### config.mk
export PLATFORM = asap7
export DESIGN_NAME = svc_accum_window
export DESIGN_NICKNAME = d
export VERILOG_FILES = /design/src/rtl/svc_accum_window.sv
export SDC_FILE = /design/constraint.sdc
export NUM_CORES = 1
export LEC_CHECK = 0
export BUFFER_PORTS_ARGS = -buffer_cell BUFx3_ASAP7_75t_R
export CAP_MARGIN = 20
export CORE_ASPECT_RATIO = 1.5
export CORE_UTILIZATION = 54
export CORNER = TC
export DETAILED_ROUTE_END_ITERATION = 10
export PLACE_DENSITY = 0.78
export SYNTH_ARGS = -nofsm -noshare
export SYNTH_HDL_FRONTEND = slang
export SYNTH_SLANG_ARGS = --single-unit
export TNS_END_PERCENT = 20
### constraint.sdc
# times in ps, capacitances in fF
create_clock -name clk -period 430 [get_ports clk]
set_clock_uncertainty 15 [all_clocks]
set_input_delay 43 -clock clk [delete_from_list [all_inputs] [get_ports clk]]
set_output_delay 43 -clock clk [all_outputs]
set_load 5 [all_outputs]
### src/rtl/svc_accum_window.sv
// Windowed-sum controller: gathers win_len samples into an internal pipelined
// accumulator, waits out its latency, presents the sum, then clears for the next window.

module svc_accumulator #(
  parameter int WIDTH  = 32,
  parameter int STAGES = 4
) (
  input  logic             clk,
  input  logic             rst_n,
  input  logic             en,
  input  logic             clr,
  input  logic [WIDTH-1:0] val,
  output logic [WIDTH-1:0] acc
);

  generate
    if (STAGES == 0) begin : g_direct
      always_ff @(posedge clk) begin
        if (!rst_n || clr) acc <= '0;
        else if (en)       acc <= acc + val;
      end
    end else begin : g_pipe
      localparam int unsigned NS = STAGES;
      logic [NS-1:0]    en_p;
      logic [WIDTH-1:0] val_p [NS];

      // clr flushes in-flight samples too, so an aborted window leaves no residue
      always_ff @(posedge clk) begin
        if (!rst_n || clr) begin
          en_p <= '0;
          acc  <= '0;
        end else begin
          en_p[0] <= en;
          for (int unsigned i = 1; i < NS; i++) en_p[i] <= en_p[i-1];
          if (en_p[NS-1]) acc <= acc + val_p[NS-1];
        end
      end

      always_ff @(posedge clk) begin
        val_p[0] <= val;
        for (int unsigned i = 1; i < NS; i++) val_p[i] <= val_p[i-1];
      end
    end
  endgenerate

endmodule

module svc_accum_window #(
  parameter int WIDTH  = 32,
  parameter int STAGES = 4,
  parameter int LEN_W  = 8
) (
  input  logic             clk,
  input  logic             rst,
  input  logic [LEN_W-1:0] win_len,
  input  logic             abort,
  input  logic             in_valid,
  output logic             in_ready,
  input  logic [WIDTH-1:0] in_data,
  output logic             out_valid,
  input  logic             out_ready,
  output logic [WIDTH-1:0] out_sum,
  output logic [LEN_W-1:0] out_len,
  output logic             busy
);

  localparam int DW = (STAGES > 0) ? $clog2(STAGES + 1) : 1;

  typedef enum logic [1:0] {
    ACCUM = 2'd0,
    DRAIN = 2'd1,
    OUT   = 2'd2
  } state_t;

  state_t           state;
  logic [LEN_W-1:0] count;
  logic [LEN_W-1:0] len_q;
  logic [DW-1:0]    dcnt;

  logic             accept;
  logic             handshake;
  logic             clr;
  logic             last;
  logic [LEN_W-1:0] lat_len;
  logic [LEN_W-1:0] eff_len;
  logic [WIDTH-1:0] acc;

  always_comb begin
    in_ready  = (state == ACCUM) && !abort;
    accept    = in_valid && in_ready;
    handshake = (state == OUT) && out_ready && !abort;
    clr       = abort || handshake;
    lat_len   = (win_len == '0) ? LEN_W'(1) : win_len;
    // first sample of a window compares against the length being latched this cycle
    eff_len   = (count == '0) ? lat_len : len_q;
    last      = (count == eff_len - LEN_W'(1));
  end

  always_ff @(posedge clk) begin
    if (rst) begin
      state <= ACCUM;
      count <= '0;
      dcnt  <= '0;
      len_q <= LEN_W'(1);
    end else if (abort) begin
      state <= ACCUM;
      count <= '0;
      dcnt  <= '0;
    end else begin
      case (state)
        ACCUM: begin
          if (accept) begin
            if (count == '0) len_q <= lat_len;
            if (last) begin
              state <= DRAIN;
              dcnt  <= DW'(STAGES);
            end else begin
              count <= count + LEN_W'(1);
            end
          end
        end
        DRAIN: begin
          if (dcnt == '0) state <= OUT;
          else            dcnt  <= dcnt - DW'(1);
        end
        OUT: begin
          if (out_ready) begin
            state <= ACCUM;
            count <= '0;
          end
        end
        default: state <= ACCUM;
      endcase
    end
  end

  svc_accumulator #(
    .WIDTH (WIDTH),
    .STAGES(STAGES)
  ) u_acc (
    .clk  (clk),
    .rst_n(~rst),
    .en   (accept),
    .clr  (clr),
    .val  (in_data),
    .acc  (acc)
  );

  always_comb begin
    out_valid = (state == OUT);
    out_sum   = out_valid ? acc : '0;
    out_len   = out_valid ? len_q : '0;
    busy      = !((state == ACCUM) && (count == '0));
  end

endmodule

==> results of run 1 <==
==> layout make-up <==
cell class / count / area, µm²
inverter: 159 / 6.95
multi-input combinational: 540 / 58.5
sequential: 185 / 53.9
clock buffer: 20 / 4.08
tap: 134 / 3.91
clock inverter: 12 / 2.71
fill: 1048 / 67.6
timing repair buffer: 284 / 23.1
==> timing repair <==
action	in CTS	in global routing
setup buffers	0	2
setup endpoints to repair	10	16
endpoints found under the hold margin	43	0
hold buffers	137	0
resized for setup	0	3
pin swaps	3	7
==> where the power goes <==
group	leakage (nW)	internal [mW]	switching [mW]	total (mW)
clock network	8.00	0.219	0.214	0.433
logic	97.9	0.0532	0.0402	0.0934
registers	41.9	0.513	0.0128	0.525
total	148	0.785	0.267	1.05
==> worst min path at each step <==
stage / startpoint / endpoint / slack, ps
6_report: out_ready / state[1] / 5
4_1_cts: abort / state[0] / 2
3_3_place_gp: u_acc.g_pipe.val_p[0][12] / u_acc.g_pipe.val_p[1][12] / 27
2_1_floorplan: in_data[0] / u_acc.g_pipe.val_p[0][0] / 17
3_5_place_dp: u_acc.g_pipe.val_p[0][11] / u_acc.g_pipe.val_p[1][11] / 28
5_1_grt: out_ready / state[1] / 2
==> worst max-delay path, stage by stage, from the launching register on <==
cell and delay, ps:
DFFHQNx1 57, AND4x1 41, BUFx6f 25, AOI21x1 13, AO21x2 36, OR5x1 58
XNOR2x1 25, OR5x1 43, NOR3x1 25, AOI211x1 46, AND2x2 38, OA21x2 23
==> registers in the layout, summed over array words and instances, names as in the netlist <==
signal and cells:
u_acc.acc 32, state 2, u_acc.g_pipe.val_p 128, len_q 8, dcnt 3, u_acc.g_pipe.en_p 4, count 8
==> per-stage QoR <==
stage / TNS, ps / worst slack, ps
final: -138 / -24.2
after global routing: -286 / -37.3
after CTS: -101 / -19.7
after detailed placement: -56.5 / -14.6
after global placement: -34.1 / -12.2
after floorplan: -92.3 / -14.8
==> logic make-up after synthesis <==
family	synth area share (%)
adder cells (fa/ha/maj)	3.18
buffers and inverters	7.86
AO/OA/AOI/OAI	16.1
XOR/XNOR	7.51
AND/OR/NAND/NOR	21.1
flip-flops	44.3
==> cells in the final DEF (no fill, tap or decap), types with 31 or more instances in the layout <==
master	n
AO21x1	41
AND3x1	55
BUFx3	142
AND2x2	53
BUFx2	138
INVx1	159
NOR2x1	41
NAND2x1	32
OAI21x1	32
DFFHQNx1	185
OA21x2	32
XOR2x2	31
OR3x1	37
==> layer usage <==
layer / vias to the layer above / part of all wire, % / global-route usage, %
M6: 0 / 0 / 0
M4: 78 / 7.6 / 2.67
M7: - / 0 / 0
M5: 0 / 3.6 / 3.19
M2: 4503 / 34 / 18.9
M3: 375 / 54 / 22.4
M1: 3520 / - / -
==> run_summary.xml, run 1 <==
<?xml version="1.0" encoding="UTF-8"?>
<metrics>
  <group name="worst_setup_path">
    <metric name="startpoint_of_the_most_critical_setup_path" unit="">count[1]</metric>
    <metric name="timing.rr.start" unit="">count[1]</metric>
    <metric name="r2r_slack" unit="ps">-24</metric>
    <metric name="end_kind" unit="">register</metric>
    <metric name="cp-start-kind" unit="">register</metric>
    <metric name="reg2reg_to" unit="">count[0]</metric>
    <metric name="worstRegToRegCells" unit="">11</metric>
    <metric name="critPathCapture" unit="">count[0]</metric>
    <metric name="critPathMaxFanout" unit="">8</metric>
    <metric name="path_class" unit="">reg -&gt; reg</metric>
    <metric name="worstPathArrival" unit="ps">520</metric>
    <metric name="required" unit="ps">496</metric>
  </group>
  <group name="route">
    <metric name="antenna_left" unit="">0</metric>
    <metric name="m3WireLength" unit="mm">1.23</metric>
    <metric name="drt-initial-drc-count" unit="">110</metric>
    <metric name="routed-wl-m4" unit="µm">171</metric>
    <metric name="route.detailed.drc" unit="">0</metric>
    <metric name="detailroute.via_count" unit="">8476</metric>
    <metric name="detail_route.first_pass.iterations" unit="">2</metric>
    <metric name="drt-vias-per-instance" unit="">6.35</metric>
    <metric name="detail_route.wirelength.m2" unit="µm">779</metric>
    <metric name="drt_wl_total" unit="mm">2.26</metric>
    <metric name="avgRoutedWirePerCell" unit="µm">1.69</metric>
  </group>
  <group name="floorplanning">
    <metric name="placementRows" unit="">67</metric>
    <metric name="core_area" unit="µm²">221</metric>
    <metric name="die_x" unit="µm">14.3</metric>
    <metric name="chipHeight" unit="µm">20.4</metric>
    <metric name="die_area" unit="µm²">291</metric>
    <metric name="pin_count" unit="">88</metric>
    <metric name="floorplan.initialDensity" unit="%">55.2</metric>
  </group>
  <group name="layout">
    <metric name="final_core_utilization" unit="%">69.4</metric>
    <metric name="area_growth_syn_to_layout" unit="%">25.7</metric>
    <metric name="nets" unit="">1233</metric>
    <metric name="finish.cell_count_without_fillers" unit="">1334</metric>
    <metric name="n_antenna_cell" unit="">0</metric>
    <metric name="drive_gt1_share" unit="%">45.3</metric>
    <metric name="stdcell_area" unit="µm²">153</metric>
  </group>
  <group name="placement">
    <metric name="placedInstanceArea" unit="µm²">136</metric>
    <metric name="detailedPlacementHpwl" unit="mm">1.55</metric>
    <metric name="numPlacedInstances" unit="">1163</metric>
    <metric name="routabilityCongestion" unit="">0.546</metric>
    <metric name="port-buffer-count" unit="">87</metric>
  </group>
  <group name="sta">
    <metric name="max_clock_freq" unit="GHz">2.20</metric>
    <metric name="final-hold-violation-count" unit="">0</metric>
    <metric name="fin_crit_sh" unit="%">106</metric>
    <metric name="final.hold.worst_slack" unit="ps">5.47</metric>
    <metric name="timing.slew.headroom" unit="%">44.0</metric>
    <metric name="tightest_slew" unit="ps">179</metric>
    <metric name="unrepaired_setup_endpoints_after_global_routing" unit="">true</metric>
    <metric name="layout_setup_ws" unit="ps">-24.2</metric>
    <metric name="timing.final.crit_period" unit="ps">454</metric>
    <metric name="maxSlewViolCount" unit="">0</metric>
    <metric name="setup_viol" unit="">10</metric>
  </group>
  <group name="hold_path">
    <metric name="holdCritPathClass" unit="">in -&gt; reg</metric>
    <metric name="min_path_cells" unit="">5</metric>
  </group>
  <group name="power_and_ir_drop">
    <metric name="post-layout-total-power" unit="mW">1.05</metric>
    <metric name="cellPowerDensity" unit="nW/µm²">6870</metric>
    <metric name="max-vdd-ir-drop" unit="µV">3060</metric>
    <metric name="leakage_power_summed_over_all_cells" unit="nW">148</metric>
  </group>
  <group name="clock_tree">
    <metric name="h-tree-depth" unit="">4</metric>
    <metric name="worst_setup_hold_path_clk_slew" unit="ps">20</metric>
    <metric name="cts_max_path_buffers" unit="">2</metric>
    <metric name="tritoncts" unit="">done</metric>
    <metric name="cts_sinks" unit="">185</metric>
    <metric name="cts_inserted_buffers" unit="">17</metric>
    <metric name="worst_skew_pair.late_latency" unit="ps">87</metric>
    <metric name="ctsRootBufferMaster" unit="">BUFx4</metric>
  </group>
  <group name="logic_synthesis">
    <metric name="synth_top_area_share" unit="%">44.3</metric>
    <metric name="synth_top_cells_by_count" unit="">DFFHQNx1 (185), INVx1 (159), AND3x1 (55)</metric>
    <metric name="postSynthCellCount" unit="">918</metric>
    <metric name="synth_area_leaders" unit="">DFFHQNx1 (44%), INVx1 (5.7%), XOR2x2 (4.1%)</metric>
    <metric name="synthesis.area_per_instance" unit="µm²">0.133</metric>
    <metric name="synthDominantAreaCellType" unit="">DFFHQNx1</metric>
    <metric name="synthesis.nets" unit="">964</metric>
    <metric name="synth-warning-count" unit="">1</metric>
    <metric name="postSynthRegisterBits" unit="">185</metric>
    <metric name="synth_cell_types" unit="">39</metric>
    <metric name="synth_sequential_area_ratio" unit="%">44.3</metric>
    <metric name="async_s_r_ff_share_synth" unit="%">0</metric>
    <metric name="mappedNetlistArea" unit="µm²">122</metric>
    <metric name="postSynth.topFlopCell" unit="">DFFHQNx1</metric>
    <metric name="yosysMostFrequentCell" unit="">DFFHQNx1</metric>
  </group>
  <group name="global_routing">
    <metric name="pin_count_of_the_biggest_net_entering_global_routing" unit="">36</metric>
    <metric name="gr-total-overflow" unit="">0</metric>
    <metric name="track_usage" unit="%">9.79</metric>
    <metric name="grt_first_pass_wirelength" unit="mm">3.71</metric>
    <metric name="grt_pass1_vias" unit="">8281</metric>
  </group>
  <group name="run">
    <metric name="drv.max_cap_violation_count" unit="">0</metric>
  </group>
  <group name="status">
    <metric name="violations" unit="">setup timing</metric>
    <metric name="status" unit="">complete, but fails checks</metric>
  </group>
</metrics>
No activity file was read; power rests on OpenSTA's default activity.
==> run 2, diff against run 1 <==
==> constraint.sdc (replaced) <==
# times in ps, capacitances in fF
create_clock -name clk -period 360 [get_ports clk]
set_clock_uncertainty 15 [all_clocks]
set_input_delay 36 -clock clk [delete_from_list [all_inputs] [get_ports clk]]
set_output_delay 36 -clock clk [all_outputs]
set_load 5 [all_outputs]
==> run_summary.xml, run 2 (synthesis results as in run 1) <==
<?xml version="1.0" encoding="UTF-8"?>
<metrics>
  <group name="status">
    <metric name="status" unit="">complete, but fails checks</metric>
    <metric name="violations" unit="">setup timing</metric>
  </group>
  <group name="sta">
    <metric name="unrepaired_setup_endpoints_after_global_routing" unit="">true</metric>
    <metric name="setup_viol" unit="">36</metric>
    <metric name="maxSlewViolCount" unit="">0</metric>
    <metric name="timing.slew.headroom" unit="%">57.4</metric>
    <metric name="max_clock_freq" unit="GHz">2.22</metric>
    <metric name="tightest_slew" unit="ps">136</metric>
    <metric name="final-hold-violation-count" unit="">0</metric>
    <metric name="layout_setup_ws" unit="ps">-90.3</metric>
    <metric name="fin_crit_sh" unit="%">125</metric>
    <metric name="timing.final.crit_period" unit="ps">450</metric>
  </group>
  <group name="global_routing">
    <metric name="pin_count_of_the_biggest_net_entering_global_routing" unit="">35</metric>
    <metric name="gr-total-overflow" unit="">0</metric>
    <metric name="grt_pass1_vias" unit="">8982</metric>
    <metric name="track_usage" unit="%">10.9</metric>
    <metric name="grt_first_pass_wirelength" unit="mm">4.12</metric>
  </group>
  <group name="clock_tree">
    <metric name="h-tree-depth" unit="">4</metric>
    <metric name="cts_sinks" unit="">185</metric>
    <metric name="worst_setup_hold_path_clk_slew" unit="ps">20</metric>
    <metric name="worst_skew_pair.late_latency" unit="ps">88</metric>
    <metric name="ctsRootBufferMaster" unit="">BUFx4</metric>
    <metric name="tritoncts" unit="">done</metric>
    <metric name="cts_inserted_buffers" unit="">17</metric>
    <metric name="cts_max_path_buffers" unit="">2</metric>
  </group>
  <group name="worst_setup_path">
    <metric name="worst_path_max_delay_cell" unit="">DFFHQNx1</metric>
    <metric name="cp-start-kind" unit="">register</metric>
    <metric name="critPathMaxStageDelay" unit="ps">61</metric>
    <metric name="worstPathArrival" unit="ps">520</metric>
    <metric name="end_kind" unit="">register</metric>
    <metric name="cp_cell_sequence" unit="">AND4x2, AND2x2, AOI21x1, OR5x1, XNOR2x1, OR5x1, NOR3x1, AOI211x1, AND2x2, OA21x2</metric>
    <metric name="critPathMaxFanout" unit="">8</metric>
    <metric name="required" unit="ps">430</metric>
    <metric name="path_class" unit="">reg -&gt; reg</metric>
  </group>
  <group name="placement">
    <metric name="detailedPlacementHpwl" unit="mm">1.68</metric>
    <metric name="port-buffer-count" unit="">87</metric>
    <metric name="dp_worst_setup_slack" unit="ps">-91.8</metric>
    <metric name="routabilityCongestion" unit="">0.547</metric>
  </group>
  <group name="layout">
    <metric name="largestRegisters" unit="">u_acc.g_pipe.val_p x128, u_acc.acc x32</metric>
    <metric name="drive_gt1_share" unit="%">51.0</metric>
    <metric name="largest_register_ffs" unit="">128</metric>
    <metric name="nets" unit="">1364</metric>
    <metric name="n_antenna_cell" unit="">0</metric>
    <metric name="layout_commonest_cell" unit="">BUFx3</metric>
    <metric name="area_growth_syn_to_layout" unit="%">35.8</metric>
    <metric name="largest_register" unit="">u_acc.g_pipe.val_p</metric>
    <metric name="fill_cells" unit="">986</metric>
    <metric name="most_frequent_cells_in_the_layout" unit="">BUFx3 (235), DFFHQNx1 (184), BUFx2 (172)</metric>
  </group>
  <group name="route">
    <metric name="drt_wl_total" unit="mm">2.54</metric>
    <metric name="detail_route.first_pass.iterations" unit="">4</metric>
    <metric name="avgRoutedWirePerCell" unit="µm">1.74</metric>
    <metric name="drt-vias-per-instance" unit="">6.27</metric>
    <metric name="drt-initial-drc-count" unit="">131</metric>
    <metric name="detailroute.via_count" unit="">9190</metric>
    <metric name="antenna_left" unit="">0</metric>
    <metric name="route.detailed.drc" unit="">0</metric>
  </group>
  <group name="floorplanning">
    <metric name="die_x" unit="µm">14.3</metric>
    <metric name="floorplan.initialDensity" unit="%">55.2</metric>
    <metric name="die_area" unit="µm²">291</metric>
    <metric name="chipHeight" unit="µm">20.4</metric>
    <metric name="pin_count" unit="">88</metric>
    <metric name="placementRows" unit="">67</metric>
    <metric name="core_area" unit="µm²">221</metric>
  </group>
  <group name="hold_path">
    <metric name="holdCritPathClass" unit="">in -&gt; reg</metric>
  </group>
  <group name="power_and_ir_drop">
    <metric name="post-layout-total-power" unit="mW">1.28</metric>
    <metric name="max-vdd-ir-drop" unit="µV">4130</metric>
    <metric name="leakage_power_summed_over_all_cells" unit="nW">167</metric>
    <metric name="cellPowerDensity" unit="nW/µm²">7750</metric>
  </group>
  <group name="run">
    <metric name="drv.max_cap_violation_count" unit="">0</metric>
  </group>
</metrics>
==> run 2: cell types whose count changed in the layout (fill, tap and decap cells not counted), sizes merged <==
cell     delta
BUF       +127
INV         -3
AND4        +1
CKINVDC     +6
==> run 2: layout make-up <==
| class | instances | area [µm²] | area share, % |
|---|---|---|---|
| clock buffers | 17 | 3.37 | 2.04 |
| inverters | 159 | 6.95 | 4.20 |
| well taps | 134 | 3.91 | 2.36 |
| multi-input cells | 541 | 58.7 | 35.4 |
| clock inverters | 15 | 4.49 | 2.71 |
| flip-flops and latches | 185 | 54.0 | 32.6 |
| repair buffers | 414 | 34.1 | 20.6 |
==> run 2: worst paths after layout <==
path / from / end / slack [ps] / depth (start not counted)
worst min register to register: u_acc.g_pipe.val_p[1][28] / u_acc.g_pipe.val_p[2][28] / 23 / 1
worst min-delay path: in_valid / len_q[0] / 8 / 5
worst max register to register: count[5] / count[0] / -90 / 10
worst max-delay path: count[5] / count[0] / -90 / 10
==> run 2: layer usage <==
metal / part of all wire, % / wire, µm / track usage (%)
M2: 33 / 833 / 20.7
M7: 0 / 0 / 0
M4: 8.5 / 215 / 2.65
M5: 3.5 / 89 / 3.19
M3: 55 / 1410 / 25.9
M6: 0 / 0 / 0
==> run 2: critical path, delay by kind of cell, from the launching register on <==
kind / cells / cell delay [ps]
AO/OA/AOI/OAI: 3 / 93
flip-flops: 1 / 61
AND/OR/NAND/NOR: 6 / 250
XOR/XNOR: 1 / 26
==> run 2: through the flow <==
| stage | util (%) | cell area (µm²) | std cells | hold slack, ps | TNS [ps] |
|---|---|---|---|---|---|
| after CTS | 74.8 | 165 | 1463 | 3.65 | -1741 |
| after global placement | 65.2 | 144 | 1253 | 25.2 | -1724 |
| final | 75.0 | 165 | 1465 | 8.21 | -1793 |
| after global routing | 75.0 | 165 | 1465 | 3.00 | -2180 |
| after detailed placement | 65.2 | 144 | 1253 | 25.3 | -1883 |
| after floorplan | - | 122 | 918 | 10.4 | -1450 |
==> run 2: power breakdown <==
group | switching, mW | internal, mW
sequential | 0.0126 | 0.611
combinational | 0.0565 | 0.0786
clock | 0.288 | 0.236
total | 0.357 | 0.926
==> run 2: what timing repair did <==
action	in CTS	in global routing
pin swaps	42	12
gates cloned	2	0
endpoints found under the setup margin	60	61
hold endpoints to repair	49	0
setup buffers	5	2
resized for setup	12	3
hold buffers	171	0
==> run 3, diff against run 2 <==
--- a/config.mk
+++ b/config.mk
@@ -5,6 +5,7 @@
 export SDC_FILE = /design/constraint.sdc
 export NUM_CORES = 1
 export LEC_CHECK = 0
+export ABC_AREA = 1
 export BUFFER_PORTS_ARGS = -buffer_cell BUFx3_ASAP7_75t_R
 export CAP_MARGIN = 20
 export CORE_ASPECT_RATIO = 1.5
==> run_summary.xml, run 3 <==
<?xml version="1.0" encoding="UTF-8"?>
<metrics>
  <group name="clock_tree">
    <metric name="cts_sinks" unit="">185</metric>
    <metric name="h-tree-depth" unit="">4</metric>
    <metric name="cts_max_path_buffers" unit="">2</metric>
    <metric name="cts_inserted_buffers" unit="">17</metric>
    <metric name="ctsRootBufferMaster" unit="">BUFx4</metric>
    <metric name="worst_skew_pair.late_latency" unit="ps">89</metric>
    <metric name="tritoncts" unit="">done</metric>
    <metric name="worst_setup_hold_path_clk_slew" unit="ps">19</metric>
  </group>
  <group name="worst_setup_path">
    <metric name="worstPathArrival" unit="ps">468</metric>
    <metric name="timing.rr.start" unit="">count[0]</metric>
    <metric name="critPathMaxFanout" unit="">8</metric>
    <metric name="reg2reg_to" unit="">count[6]</metric>
    <metric name="worst-path-buf-inv" unit="">0</metric>
    <metric name="required" unit="ps">419</metric>
    <metric name="critPathMaxStageDelay" unit="ps">67</metric>
    <metric name="path_class" unit="">reg -&gt; reg</metric>
    <metric name="path_depth" unit="">13</metric>
    <metric name="worstRegToRegCells" unit="">13</metric>
    <metric name="top_delay_family_on_crit_path" unit="">simple AND/OR/NAND/NOR gates</metric>
    <metric name="startpoint_of_the_most_critical_setup_path" unit="">count[0]</metric>
    <metric name="cp_cell_sequence" unit="">NAND2x2, NOR2x2, AND2x4, AOI21x1, NOR2x1, NAND2x1, NOR2x1, OAI21x1, AND2x2, OAI21x1, NOR3x2, OAI21x1, AOI21x1</metric>
    <metric name="worst_path_max_delay_cell" unit="">DFFHQNx2</metric>
    <metric name="critPathCapture" unit="">count[6]</metric>
    <metric name="end_kind" unit="">register</metric>
    <metric name="r2r_slack" unit="ps">-48</metric>
    <metric name="cp-start-kind" unit="">register</metric>
    <metric name="critical-path-top-cell-by-count" unit="">OAI21x1</metric>
  </group>
  <group name="sta">
    <metric name="layout_setup_ws" unit="ps">-48.3</metric>
    <metric name="timing.final.crit_period" unit="ps">408</metric>
    <metric name="maxSlewViolCount" unit="">0</metric>
    <metric name="final-hold-violation-count" unit="">0</metric>
    <metric name="tns" unit="ps">-648</metric>
    <metric name="max_clock_freq" unit="GHz">2.45</metric>
    <metric name="timing.slew.headroom" unit="%">57.1</metric>
    <metric name="tightest_slew" unit="ps">137</metric>
    <metric name="unrepaired_setup_endpoints_after_global_routing" unit="">true</metric>
    <metric name="setup_viol" unit="">21</metric>
    <metric name="fin_crit_sh" unit="%">113</metric>
  </group>
  <group name="global_routing">
    <metric name="pin_count_of_the_biggest_net_entering_global_routing" unit="">36</metric>
    <metric name="gr-total-overflow" unit="">0</metric>
    <metric name="grt_pass1_vias" unit="">8783</metric>
    <metric name="grt_first_pass_wirelength" unit="mm">3.91</metric>
    <metric name="track_usage" unit="%">10.1</metric>
  </group>
  <group name="status">
    <metric name="violations" unit="">setup timing</metric>
    <metric name="status" unit="">complete, but fails checks</metric>
  </group>
  <group name="route">
    <metric name="drt-initial-drc-count" unit="">115</metric>
    <metric name="route.detailed.drc" unit="">0</metric>
    <metric name="avgRoutedWirePerCell" unit="µm">1.66</metric>
    <metric name="detailroute.via_count" unit="">8689</metric>
    <metric name="antenna_left" unit="">0</metric>
    <metric name="drt_wl_total" unit="mm">2.42</metric>
    <metric name="drt-vias-per-instance" unit="">5.98</metric>
    <metric name="detail_route.first_pass.iterations" unit="">3</metric>
  </group>
  <group name="layout">
    <metric name="most_frequent_cells_in_the_layout" unit="">INVx1 (201), DFFHQNx1 (182), BUFx2 (174)</metric>
    <metric name="n_antenna_cell" unit="">0</metric>
    <metric name="largest_register_ffs" unit="">128</metric>
    <metric name="final_core_utilization" unit="%">70.0</metric>
    <metric name="largestRegisters" unit="">u_acc.g_pipe.val_p x128, u_acc.acc x32</metric>
    <metric name="drive_gt1_share" unit="%">42.9</metric>
    <metric name="area_growth_syn_to_layout" unit="%">28.5</metric>
    <metric name="layout_commonest_cell" unit="">INVx1</metric>
    <metric name="largest_register" unit="">u_acc.g_pipe.val_p</metric>
    <metric name="fill_cells" unit="">1095</metric>
    <metric name="nets" unit="">1348</metric>
  </group>
  <group name="hold_path">
    <metric name="holdCritPathClass" unit="">in -&gt; reg</metric>
    <metric name="holdCritStartpoint" unit="">in_data[22]</metric>
  </group>
  <group name="logic_synthesis">
    <metric name="yosysMostFrequentCell" unit="">INVx1</metric>
    <metric name="postSynth.topFlopCell" unit="">DFFHQNx1</metric>
    <metric name="postSynthCellCount" unit="">973</metric>
    <metric name="synth_area_leaders" unit="">DFFHQNx1 (43%), INVx1 (6.9%), XOR2x2 (6.1%)</metric>
    <metric name="synth_sequential_area_ratio" unit="%">42.6</metric>
    <metric name="synth-warning-count" unit="">1</metric>
    <metric name="synth_cell_types" unit="">35</metric>
    <metric name="postSynthRegisterBits" unit="">185</metric>
    <metric name="synthesis.area_per_instance" unit="µm²">0.130</metric>
    <metric name="synth_top_area_share" unit="%">42.6</metric>
    <metric name="synthDominantAreaCellType" unit="">DFFHQNx1</metric>
    <metric name="async_s_r_ff_share_synth" unit="%">0</metric>
    <metric name="synthesis.nets" unit="">1019</metric>
    <metric name="mappedNetlistArea" unit="µm²">127</metric>
    <metric name="synth_top_cells_by_count" unit="">INVx1 (201), DFFHQNx1 (185), NOR2x1 (82)</metric>
  </group>
  <group name="power_and_ir_drop">
    <metric name="leakage_power_summed_over_all_cells" unit="nW">155</metric>
    <metric name="post-layout-total-power" unit="mW">1.34</metric>
    <metric name="max-vdd-ir-drop" unit="µV">3790</metric>
    <metric name="cellPowerDensity" unit="nW/µm²">8220</metric>
  </group>
  <group name="floorplanning">
    <metric name="die_area" unit="µm²">301</metric>
    <metric name="floorplan.initialDensity" unit="%">54.5</metric>
    <metric name="placementRows" unit="">69</metric>
    <metric name="pin_count" unit="">88</metric>
    <metric name="chipHeight" unit="µm">20.8</metric>
    <metric name="core_area" unit="µm²">232</metric>
    <metric name="die_x" unit="µm">14.5</metric>
  </group>
  <group name="placement">
    <metric name="detailedPlacementHpwl" unit="mm">1.69</metric>
    <metric name="port-buffer-count" unit="">87</metric>
    <metric name="routabilityCongestion" unit="">0.545</metric>
  </group>
  <group name="run">
    <metric name="drv.max_cap_violation_count" unit="">0</metric>
  </group>
</metrics>
[run 3: worst reg2reg max path: stages, from the launching register on]
cell,delay [ps]
DFFHQNx2,67
NAND2x2,25
NOR2x2,28
AND2x4,32
AOI21x1,31
NOR2x1,21
NAND2x1,26
NOR2x1,19
OAI21x1,17
AND2x2,24
OAI21x1,19
NOR3x2,34
OAI21x1,20
AOI21x1,14
[run 3: report_power, final]
group          internal, mW  switching, mW
clock network         0.318          0.247
registers             0.613         0.0115
logic                0.0776         0.0702
[run 3: how the worst min path moves through the flow]
stage,endpoint,slack [ps],cells after the start
floorplan,u_acc.g_pipe.val_p[0][0],10,0
global placement,u_acc.g_pipe.val_p[0][15],25,1
detailed placement,u_acc.g_pipe.val_p[0][3],25,1
CTS,u_acc.g_pipe.val_p[0][22],0.07,5
global route,u_acc.g_pipe.val_p[0][22],0.1,5
finish,u_acc.g_pipe.val_p[0][22],4,5
[run 3: area by class of cell]
| class | instances | area (µm²) | area share, % |
|---|---|---|---|
| clock buffer | 24 | 5.18 | 3.18 |
| clock inverter | 8 | 1.79 | 1.10 |
| inverter | 204 | 8.97 | 5.51 |
| multi-input combinational | 562 | 61.8 | 38.0 |
| sequential | 185 | 54.0 | 33.2 |
| tap | 138 | 4.02 | 2.47 |
| timing repair buffer | 332 | 26.9 | 16.6 |
[run 3: logic make-up (layout without fill, tap and decap cells)]
logic type / after synthesis / in the layout / share of synthesized area [%]
AO/OA/AOI/OAI: 220 / 220 / 18.3
XOR/XNOR: 62 / 62 / 7.86
adder cells (fa/ha/maj): 2 / 2 / 0.265
buffers and inverters: 227 / 568 / 8.76
flip-flops: 185 / 185 / 42.6
AND/OR/NAND/NOR: 277 / 278 / 22.2
[run 3: stage by stage]
step	std cells	hold slack, ps	instance area [µm²]	worst slack [ps]
floorplan	973	10.4	127	-43.4
global placement	1243	25.2	142	-45.9
detailed placement	1243	25.3	142	-51.7
CTS	1451	0.0669	163	-45.4
global route	1453	0.103	163	-60.2
finish	1453	3.95	163	-48.3
[run 3: repair_timing]
action | in CTS | in global routing
gates resized for setup | 10 | 2
gates cloned | 1 | 0
hold endpoints to repair | 44 | 2
setup endpoints to repair | 53 | 64
hold buffers | 172 | 2
setup buffers | 3 | 0
pin swaps | 9 | 8
[run 3: metal layers]
layer | routed length [µm] | global-route usage, % | vias to the layer above
M7 | 0 | 0 | -
M6 | 0 | 0 | 0
M5 | 59 | 2.61 | 0
M4 | 135 | 2.59 | 66
M3 | 1440 | 25.1 | 316
M2 | 784 | 17.8 | 4629
M1 | - | - | 3678
